==> src/rtl/root_power_arbiter_if.sv <==
// Requester handshake and root-interconnect steering bundle for the root-power arbiter.
interface root_power_arbiter_if #(
    parameter int NN    = 4,
    parameter int NB    = 4,
    parameter int LEN_W = 8
);
    localparam int NN_W   = (NN > 1) ? $clog2(NN) : 1;
    localparam int BANK_W = (NB > 1) ? $clog2(NB) : 1;

    logic [NN-1:0]              req_valid;
    logic [NN-1:0][BANK_W-1:0]  req_bank;
    logic [NN-1:0][LEN_W-1:0]   req_len;
    logic [NN-1:0]              req_ready;
    logic [NN-1:0]              active;
    logic [NN-1:0]              done;
    logic [NB-1:0][NN_W-1:0]    ntt_intt_select;
    logic [NB-1:0]              bank_busy;
    logic [NN-1:0][BANK_W-1:0]  root_select;
    logic [NN-1:0]              root_select_valid;

    modport master (
        output req_valid, req_bank, req_len,
        input  req_ready, active, done, ntt_intt_select, bank_busy,
               root_select, root_select_valid
    );

    modport slave (
        input  req_valid, req_bank, req_len,
        output req_ready, active, done, ntt_intt_select, bank_busy,
               root_select, root_select_valid
    );
endinterface

==> src/rtl/root_power_arbiter_chk.sv <==
// Ownership invariants of the root-power arbiter: each busy bank has exactly one
// active owner and no requester owns two banks at once.
module root_power_arbiter_chk #(
    parameter int NN   = 4,
    parameter int NB   = 4,
    parameter int NN_W = (NN > 1) ? $clog2(NN) : 1
) (
    input logic                      clk,
    input logic                      rst,
    input logic [NB-1:0]             bank_busy,
    input logic [NB-1:0][NN_W-1:0]   owner,
    input logic [NN-1:0]             active
);
    logic owner_ok_s;
    logic unique_ok_s;

    // Cross-check busy banks against the active vector
    always_comb begin
        owner_ok_s  = ($countones(active) == $countones(bank_busy));
        unique_ok_s = 1'b1;
        for (int b = 0; b < NB; b++) begin
            owner_ok_s = owner_ok_s && (!bank_busy[b] || active[owner[b]]);
            for (int c = b + 1; c < NB; c++) begin
                unique_ok_s = unique_ok_s &&
                              !(bank_busy[b] && bank_busy[c] && (owner[b] == owner[c]));
            end
        end
    end

    a_active_owner: assert property (@(posedge clk) disable iff (rst) owner_ok_s)
        else $error("root_power_arbiter: active vector disagrees with bank owners");

    a_single_bank: assert property (@(posedge clk) disable iff (rst) unique_ok_s)
        else $error("root_power_arbiter: requester owns two banks");
endmodule

==> src/rtl/root_power_arbiter.sv <==
// Per-bank round-robin arbiter for the shared root-power RAM banks. Drives the address-path
// owner select and a return-path select delayed by the interconnect plus RAM read latency.
module root_power_arbiter #(
    parameter int NN      = 4,
    parameter int NB      = 4,
    parameter int LEN_W   = 8,
    parameter int RET_LAT = 3
) (
    input  logic                 clk,
    input  logic                 rst,
    root_power_arbiter_if.slave  bus
);
    localparam int NN_W   = (NN > 1) ? $clog2(NN) : 1;
    localparam int BANK_W = (NB > 1) ? $clog2(NB) : 1;

    typedef enum logic [0:0] {S_IDLE = 1'b0, S_BUSY = 1'b1} bank_state_e;

    bank_state_e        state_r     [NB];
    bank_state_e        state_nxt_s [NB];
    logic [NN_W-1:0]    owner_r     [NB];
    logic [NN_W-1:0]    owner_nxt_s [NB];
    logic [LEN_W-1:0]   cnt_r       [NB];
    logic [LEN_W-1:0]   cnt_nxt_s   [NB];
    logic [NN_W-1:0]    ptr_r       [NB];
    logic [NN_W-1:0]    ptr_nxt_s   [NB];
    logic [NN-1:0]      elig_s      [NB];
    logic [NN_W-1:0]    win_s       [NB];
    logic [NB-1:0]      grant_s;
    logic [NN-1:0]      req_ready_s;
    logic [NN-1:0]      active_s;
    logic [NN-1:0]      done_s;
    logic [BANK_W-1:0]  act_bank_s  [NN];
    logic [RET_LAT-1:0] pipe_v_r    [NN];
    logic [BANK_W-1:0]  pipe_bank_r [NN][RET_LAT];

    function automatic int rr_idx(input logic [NN_W-1:0] ptr, input int k);
        return (int'(ptr) + k) % NN;
    endfunction

    // A zero length still moves one beat, so it loads the same count as a length of one
    function automatic logic [LEN_W-1:0] len_to_cnt(input logic [LEN_W-1:0] len);
        return (len == '0) ? '0 : len - LEN_W'(1'b1);
    endfunction

    // Per-requester view of the bank it owns and whether this is its final beat
    always_comb begin
        active_s = '0;
        done_s   = '0;
        for (int i = 0; i < NN; i++) begin
            act_bank_s[i] = '0;
            for (int b = 0; b < NB; b++) begin
                active_s[i]   = active_s[i] | ((state_r[b] == S_BUSY) && (owner_r[b] == NN_W'(i)));
                done_s[i]     = done_s[i] | ((state_r[b] == S_BUSY) && (owner_r[b] == NN_W'(i))
                                             && (cnt_r[b] == '0));
                act_bank_s[i] = ((state_r[b] == S_BUSY) && (owner_r[b] == NN_W'(i)))
                                ? BANK_W'(b) : act_bank_s[i];
            end
        end
    end

    // Bank FSM next state: a bank takes a new owner when idle or on its final beat
    always_comb begin
        req_ready_s = '0;
        for (int b = 0; b < NB; b++) begin
            for (int i = 0; i < NN; i++) begin
                elig_s[b][i] = bus.req_valid[i] && (bus.req_bank[i] == BANK_W'(b))
                               && (int'(bus.req_bank[i]) < NB)
                               && !(active_s[i] && !done_s[i]);
            end
            // Scan downward so the eligible requester nearest the pointer is the last written
            win_s[b] = '0;
            for (int k = NN - 1; k >= 0; k--) begin
                win_s[b] = elig_s[b][rr_idx(ptr_r[b], k)] ? NN_W'(rr_idx(ptr_r[b], k)) : win_s[b];
            end
            grant_s[b]  = (|elig_s[b]) && ((state_r[b] == S_IDLE) || (cnt_r[b] == '0)) && !rst;
            req_ready_s = req_ready_s | (grant_s[b] ? (NN'(1'b1) << win_s[b]) : '0);

            case (state_r[b])
                S_IDLE:  state_nxt_s[b] = grant_s[b] ? S_BUSY : S_IDLE;
                S_BUSY:  state_nxt_s[b] = (grant_s[b] || (cnt_r[b] != '0)) ? S_BUSY : S_IDLE;
                default: state_nxt_s[b] = S_IDLE;
            endcase

            owner_nxt_s[b] = grant_s[b] ? win_s[b] : owner_r[b];
            ptr_nxt_s[b]   = grant_s[b] ? NN_W'((int'(win_s[b]) + 1) % NN) : ptr_r[b];
            cnt_nxt_s[b]   = grant_s[b] ? len_to_cnt(bus.req_len[win_s[b]])
                           : ((cnt_r[b] != '0) ? cnt_r[b] - LEN_W'(1'b1) : cnt_r[b]);
        end
    end

    // Bank FSM state, owner, beat counter and round-robin pointer
    always_ff @(posedge clk) begin
        if (rst) begin
            for (int b = 0; b < NB; b++) begin
                state_r[b] <= S_IDLE;
                owner_r[b] <= '0;
                cnt_r[b]   <= '0;
                ptr_r[b]   <= '0;
            end
        end else begin
            for (int b = 0; b < NB; b++) begin
                state_r[b] <= state_nxt_s[b];
                owner_r[b] <= owner_nxt_s[b];
                cnt_r[b]   <= cnt_nxt_s[b];
                ptr_r[b]   <= ptr_nxt_s[b];
            end
        end
    end

    // Return-path delay line; bank fields only advance with valid data so the tail holds
    always_ff @(posedge clk) begin
        if (rst) begin
            for (int i = 0; i < NN; i++) begin
                pipe_v_r[i] <= '0;
                for (int k = 0; k < RET_LAT; k++) begin
                    pipe_bank_r[i][k] <= '0;
                end
            end
        end else begin
            for (int i = 0; i < NN; i++) begin
                pipe_v_r[i][0] <= active_s[i];
                if (active_s[i]) begin
                    pipe_bank_r[i][0] <= act_bank_s[i];
                end
                for (int k = 1; k < RET_LAT; k++) begin
                    pipe_v_r[i][k] <= pipe_v_r[i][k-1];
                    if (pipe_v_r[i][k-1]) begin
                        pipe_bank_r[i][k] <= pipe_bank_r[i][k-1];
                    end
                end
            end
        end
    end

    // Interface outputs, decoded from registered state only (req_ready aside)
    always_comb begin
        bus.req_ready = req_ready_s;
        bus.active    = active_s;
        bus.done      = done_s;
        for (int b = 0; b < NB; b++) begin
            bus.ntt_intt_select[b] = owner_r[b];
            bus.bank_busy[b]       = (state_r[b] == S_BUSY);
        end
        for (int i = 0; i < NN; i++) begin
            bus.root_select[i]       = pipe_bank_r[i][RET_LAT-1];
            bus.root_select_valid[i] = pipe_v_r[i][RET_LAT-1];
        end
    end

    root_power_arbiter_chk #(.NN(NN), .NB(NB), .NN_W(NN_W)) u_chk (
        .clk       (clk),
        .rst       (rst),
        .bank_busy (bus.bank_busy),
        .owner     (bus.ntt_intt_select),
        .active    (bus.active)
    );
endmodule

==> src/flat_wrapper.sv <==
// flat-port wrapper written by rule: the top's interface ports become plain ports
module root_power_arbiter_flat 
#(
    parameter int NN      = 4,
    parameter int NB      = 4,
    parameter int LEN_W   = 8,
    parameter int RET_LAT = 3
)
  (clk, rst, bus_req_valid, bus_req_bank, bus_req_len, bus_req_ready, bus_active, bus_done, bus_ntt_intt_select, bus_bank_busy, bus_root_select, bus_root_select_valid);
  root_power_arbiter_if #(.NN(NN), .NB(NB), .LEN_W(LEN_W)) bus_i ();
  input  logic clk;
  input  logic rst;
  input wire logic [$bits(bus_i.req_valid)-1:0] bus_req_valid;
  input wire logic [$bits(bus_i.req_bank)-1:0] bus_req_bank;
  input wire logic [$bits(bus_i.req_len)-1:0] bus_req_len;
  output wire logic [$bits(bus_i.req_ready)-1:0] bus_req_ready;
  output wire logic [$bits(bus_i.active)-1:0] bus_active;
  output wire logic [$bits(bus_i.done)-1:0] bus_done;
  output wire logic [$bits(bus_i.ntt_intt_select)-1:0] bus_ntt_intt_select;
  output wire logic [$bits(bus_i.bank_busy)-1:0] bus_bank_busy;
  output wire logic [$bits(bus_i.root_select)-1:0] bus_root_select;
  output wire logic [$bits(bus_i.root_select_valid)-1:0] bus_root_select_valid;
  assign bus_i.req_valid = bus_req_valid;
  assign bus_i.req_bank = bus_req_bank;
  assign bus_i.req_len = bus_req_len;
  assign bus_req_ready = bus_i.req_ready;
  assign bus_active = bus_i.active;
  assign bus_done = bus_i.done;
  assign bus_ntt_intt_select = bus_i.ntt_intt_select;
  assign bus_bank_busy = bus_i.bank_busy;
  assign bus_root_select = bus_i.root_select;
  assign bus_root_select_valid = bus_i.root_select_valid;
  root_power_arbiter #(.NN(NN), .NB(NB), .LEN_W(LEN_W), .RET_LAT(RET_LAT)) u_core (.clk(clk), .rst(rst), .bus(bus_i));
endmodule
==> config.mk <==
export PLATFORM = asap7
export DESIGN_NAME = root_power_arbiter_flat
export DESIGN_NICKNAME = d
export VERILOG_FILES = /design/src/rtl/root_power_arbiter_if.sv /design/src/rtl/root_power_arbiter_chk.sv /design/src/rtl/root_power_arbiter.sv /design/src/flat_wrapper.sv
export SDC_FILE = /design/constraint.sdc
export NUM_CORES = 1
export LEC_CHECK = 0
export BUFFER_PORTS_ARGS = -buffer_cell BUFx2_ASAP7_75t_R
export CAP_MARGIN = 20
export CORE_MARGIN = 2
export CORE_UTILIZATION = 61
export CORNER = BC
export CTS_CLUSTER_DIAMETER = 20
export DETAILED_ROUTE_END_ITERATION = 8
export PLACE_DENSITY = 0.93
export SKIP_LAST_GASP = 1
export SLEW_MARGIN = 15
export SYNTH_ARGS = -nofsm -noshare
export SYNTH_HDL_FRONTEND = slang
export SYNTH_SLANG_ARGS = --single-unit
==> constraint.sdc <==
# times in ps, capacitances in fF
create_clock -name clk -period 520 [get_ports clk]
set_input_delay 78 -clock clk [delete_from_list [all_inputs] [get_ports clk]]
set_output_delay 78 -clock clk [all_outputs]
set_load 5 [all_outputs]
==> results_dict.tcl, run 1 <==
set metrics [dict create \
    whs_ps 35.1 \
    path_clk_slew_ps 25 \
    grt_usage_pct 9.90 \
    worstPathCellList "AND4x1 -> AND4x1 -> AO22x2 -> OA31x2 -> AOI211x1 -> OAI21x1 -> OR2x2 -> OA211x2 -> INVx1 -> BUFx2" \
    root_buffer "BUFx4" \
    num_vias 9089 \
    numCtsBuffers 9 \
    slew_violations 0 \
    die-height_um 17.7 \
    arrival_ps 427 \
    cp-endpoint "bus_req_ready[2]" \
    clk_path_buf_depth 2 \
    min_period_ps 505 \
    hold_viol_final 0 \
    synth_area_um2 115 \
    clock_sinks 88 \
    hp-start "u_core.pipe_bank_r[1][3]" \
    ctsHoldBuffers 0 \
    crit_top_cell "AND4x1" \
    cts_max_level 3 \
    period_share_pct 97.1 \
    synth_common_cells "88 x DFFHQNx1, 74 x AND2x2, 69 x INVx1" \
    reg2reg_depth 11 \
    final_nets 966 \
    die_w_um 17.7 \
    wl_per_cell_um 2.62 \
    yosysMostFrequentCell "DFFHQNx1" \
    insertion_delay_ps 51 \
    place_area_um2 118 \
    yosys_warnings 1 \
    worst_slew_pin_slew_ps 107 \
    crit_path_max_fanout 19 \
    synth-seq-cells 88 \
    synth_cell_types 51 \
    grt_pass1_wl_mm 4.11 \
    num_rows 50 \
    startpoint_type "flip-flop" \
    synth_top_area_cell "DFFHQNx1" \
    final_cells 1025 \
    cts_tree "built" \
    netlist_top_cells_area "DFFHQNx1 22%, AO211x2 6.5%, OA21x2 5.8%" \
    die_area_um2 313 \
    finalInstanceArea_um2 121 \
    grt_max_degree 38 \
    initial_core_util_pct 62.4 \
    path_depth 10 \
    ios 82 \
    finalWeightedCongestion 0.646 \
    seq_area_frac_synth_pct 22.4 \
    yosysTopAreaCellShare_pct 22.4 \
    hold_class "flip-flop to flip-flop" \
    synth_flop_cell "DFFHQNx1" \
    timing.fmax_ghz 1.98 \
    dp_hpwl_mm 2.08 \
    ctsResizeCount 0 \
    ff2ff_setup_slack_ps 71 \
    setup_viol 0 \
    required_ps 442 \
    avgViaCountPerCell 8.87 \
    post-cts-setup-buffers 0 \
    dp.cells 1009 \
    r2r_end "u_core.cnt_r[0][4]" \
    drtAntennaViolNets 0 \
    drt_iter0_drc 337 \
    core-area_um2 184 \
    synthArstFlopShare_pct 0 \
    routed_wl_mm 2.69 \
    synthCells 890 \
    worstSetupPathType "flip-flop to output pin" \
    finish.utilization_pct 65.8 \
    startpoint "u_core.cnt_r[2][0]" \
    overflow 0 \
    maxSlewHeadroom_pct 66.6 \
    status "completed" \
    drc_errors 0 \
    drv_cap 0 \
    syn2layout_area_growth_pct 5.46 \
    max-vdd-ir-drop_v 0.00309 \
    crit_family "compound AO/OA/AOI/OAI gates" \
    syn-mean-instance-area_um2 0.129 \
    fin_setup_tns_ps 0 \
    rsz0062_at_grt "no" \
    drive_gt1_share_pct 45.0 \
    cp_num_buf_inv 2 \
    grt_pass1_vias 7979 \
    syn_nets 936 \
    r2r-start "u_core.cnt_r[2][0]" \
    p_per_area_nw_per_um2 11000 \
    crit_slowest_cell "OAI21x1" \
    io_buffer_count 81 \
    fin_skew_ps 4.78 \
    p_leak_nw 75.0 \
    dr.pass1.iters 4 \
    cpPeakStageDelay_ps 65 \
    end_kind "output pin" \
    antenna_cells 0 \
]
## where the power goes
group	switching [mW]	leakage, nW	internal, mW
combinational	0.365	58.9	0.363
clock	0.112	1.81	0.0802
sequential	0.0656	14.3	0.347
total	0.543	75.0	0.790
## cell families after synthesis
group	after synthesis	synth area share [%]
buffers and inverters	145	7.97
xor gates and xnor gates	25	3.50
AOI/OAI and AO/OA	325	39.9
and+or+nand+nor	307	26.2
DFF	88	22.4
## cell usage in the layout (no fill, tap or decap), types with 32 or more instances in the layout
master	n
DFFHQNx1	88
BUFx2	81
AND2x2	74
INVx1	69
OA21x2	65
AND3x1	55
NOR2x1	39
OA211x2	38
NAND2x1	32
AO211x2	32
## state kept, by name, indices dropped and copies added (netlist names)
name and cells:
u_core.state_r 4, u_core.cnt_r 32, u_core.pipe_v_r 12, u_core.ptr_r 8
u_core.pipe_bank_r 24, u_core.owner_r 8
## stage by stage
step                      worst slack, ps  power [mW]
after floorplan                       126        1.07
after global placement               74.8        1.13
after detailed placement             72.3        1.14
after CTS                            13.0        1.33
after global routing                 5.40        1.37
final                                15.2        1.33
## metal layers
metal  part of all wire [%]  wire length, µm  track usage [%]  up-vias
M1                        -                -                -     3369
M2                       31              829             21.4     4700
M3                       49             1310             20.7      834
M4                       15              395             2.27      178
M5                      5.6              151             3.50        8
M6                     0.15                4                0        0
M7                        0                0                0        -
## final cells by class
cell class                 count  area (µm²)
multi-input combinational    657        79.8
fill                         872        62.9
sequential                    88        25.7
timing repair buffer          86        6.34
inverter                      78        3.57
tap                          100        2.92
clock buffer                  10        1.36
clock inverter                 6        1.20
## how the worst min path moves through the flow
stage / slack, ps / to / depth (start not counted)
2_1_floorplan: 33 / u_core.pipe_bank_r[0][2] / 1
3_3_place_gp: 34 / u_core.pipe_bank_r[1][2] / 1
3_5_place_dp: 35 / u_core.pipe_bank_r[1][3] / 1
4_1_cts: 35 / u_core.pipe_bank_r[1][3] / 1
5_1_grt: 37 / u_core.pipe_bank_r[1][3] / 1
6_report: 35 / u_core.pipe_bank_r[1][3] / 1
(Power assumes the default switching activity.)
==> inputs of run 2 (changes only) <==
Settings changed: CORE_UTILIZATION 61 to 45, PLACE_DENSITY 0.93 to 0.75.
==> run 2 against run 1 <==
  * Cell count grew 1.9%
  * Combinational power is essentially flat
  * Count of clock-buffer cells in the layout grew 2
  * Cell area grew 1.2%
  * Clock skew shrank 0.49 ps
  * Hold slack lost 0.22 ps
  * Sequential power is essentially flat
  * Die area grew 27%
  * Largest cell class unchanged
==> results_dict.tcl, run 2 (synthesized netlist as in run 1, its figures left out) <==
set metrics [dict create \
    status "completed" \
    ios 82 \
    hp-start "u_core.pipe_bank_r[1][3]" \
    final_nets 969 \
    initial_core_util_pct 46.1 \
    finalWeightedCongestion 0.629 \
    finalInstanceArea_um2 122 \
    crit_top_cell "OA21x2" \
    ctsResizeCount 0 \
    largest_register_ffs 32 \
    hold_depth 1 \
    timing.fmax_ghz 2.00 \
    setup_viol 0 \
    required_ps 442 \
    hold_class "flip-flop to flip-flop" \
    cpPeakStageDelay_ps 64 \
    fin_skew_ps 4.29 \
    dr.pass1.iters 4 \
    post-cts-setup-buffers 0 \
    overflow 0 \
    r2r-start "u_core.cnt_r[2][0]" \
    crit_slowest_cell "DFFHQNx1" \
    cts_tree "built" \
    worstPathCellList "NOR3x1 -> AND3x1 -> OR4x1 -> OA21x2 -> OA21x2 -> AO22x2 -> OA33x2 -> OA211x2 -> INVx1 -> BUFx2" \
    numCtsBuffers 9 \
    maxSlewHeadroom_pct 67.9 \
    ctsHoldBuffers 0 \
    p_leak_nw 76.1 \
    max-vdd-ir-drop_v 0.00398 \
    insertion_delay_ps 51 \
    drc_errors 0 \
    crit_path_max_fanout 22 \
    worstSetupPathType "flip-flop to output pin" \
    routed_wl_mm 2.81 \
    syn2layout_area_growth_pct 6.68 \
    dp_hpwl_mm 2.18 \
    end_kind "output pin" \
    startpoint "u_core.owner_r[1][1]" \
    r2r_end "u_core.cnt_r[2][4]" \
    die_w_um 20.0 \
    grt_pass1_vias 7761 \
    grt_max_degree 39 \
    clk_path_buf_depth 2 \
    worst_slew_pin_slew_ps 103 \
    fin_setup_tns_ps 0 \
    ff2ff_setup_slack_ps 72 \
    regMostFlops "u_core.cnt_r" \
    reg_top3 "u_core.cnt_r x32, u_core.pipe_bank_r x24, u_core.pipe_v_r x12" \
    rsz0062_at_grt "no" \
    core-area_um2 249 \
    slew_violations 0 \
    root_buffer "BUFx4" \
    drive_gt1_share_pct 45.2 \
    num_vias 8944 \
    num_rows 58 \
    startpoint_type "flip-flop" \
    drv_cap 0 \
    antenna_cells 0 \
    min_period_ps 501 \
    layout_commonest_cell "DFFHQNx1" \
    holdPathEnd "u_core.pipe_bank_r[1][3]" \
    arrival_ps 423 \
    grt_pass1_wl_mm 4.20 \
    p_per_area_nw_per_um2 11300 \
    place_area_um2 119 \
    grt_usage_pct 8.08 \
    die_area_um2 398 \
    cts_max_level 3 \
    path_clk_slew_ps 23 \
    wl_per_cell_um 2.69 \
    hold_viol_final 0 \
    io_buffer_count 81 \
    drt_iter0_drc 208 \
    clock_sinks 88 \
    reg2reg_depth 11 \
    period_share_pct 96.4 \
    die-height_um 20.0 \
    avgViaCountPerCell 8.57 \
    n_fill_cell 1225 \
    drtAntennaViolNets 0 \
    most-common-layout-cells "88 x DFFHQNx1, 81 x BUFx2, 74 x AND2x2" \
]
[run 2: power breakdown]
group | internal (mW) | switching, mW | total [mW]
combinational | 0.364 | 0.364 | 0.728
clock | 0.129 | 0.111 | 0.240
sequential | 0.347 | 0.0643 | 0.412
total | 0.840 | 0.539 | 1.38
[run 2: area by class of cell]
cell class / instances / area, µm² / share of cell area [%]
repair buffers: 89 / 6.60 / 5.40
flip-flops and latches: 88 / 25.7 / 21.0
multi-input cells: 657 / 79.8 / 65.3
inverters: 78 / 3.57 / 2.92
clock buffers: 12 / 2.23 / 1.83
well taps: 116 / 3.38 / 2.77
clock inverters: 4 / 0.991 / 0.811
[run 2: routing by layer]
| metal | global-route usage, % | routed length (µm) | part of all wire, % |
|---|---|---|---|
| M2 | 17.5 | 976 | 35 |
| M3 | 17.4 | 1440 | 51 |
| M4 | 1.68 | 272 | 9.7 |
| M5 | 2.36 | 119 | 4.2 |
| M6 | 0 | 0 | 0 |
| M7 | 0 | 0 | 0 |
[run 2: worst max-delay path: cells and delay by family (launching register included)]
kind	cells	cell delay (ps)
flip-flops	1	64
buffers and inverters	2	26
AO/OA/AOI/OAI	5	190
AND/OR/NAND/NOR	3	86
[run 2: per-stage QoR]
| step | hold slack [ps] | std cells | total power [mW] | worst slack [ps] | util, % |
|---|---|---|---|---|---|
| 6_report | 34.8 | 1044 | 1.38 | 18.9 | 49.2 |
| 2_1_floorplan | 33.4 | 890 | 1.07 | 126 | - |
| 3_5_place_dp | 34.5 | 1028 | 1.14 | 81.4 | 47.9 |
| 5_1_grt | 36.4 | 1044 | 1.42 | 12.8 | 49.2 |
| 4_1_cts | 35.1 | 1044 | 1.38 | 24.3 | 49.2 |
| 3_3_place_gp | 34.2 | 1028 | 1.14 | 79.1 | 47.9 |
[run 2: worst max-delay path by stage]
| stage | endpoint | slack (ps) | cells after the start |
|---|---|---|---|
| after global routing | bus_req_ready[2] | 13 | 10 |
| after floorplan | bus_req_ready[3] | 126 | 10 |
| after detailed placement | u_core.cnt_r[2][5] | 81 | 11 |
| final | bus_req_ready[2] | 19 | 10 |
| after global placement | bus_req_ready[2] | 79 | 10 |
| after CTS | bus_req_ready[2] | 24 | 10 |
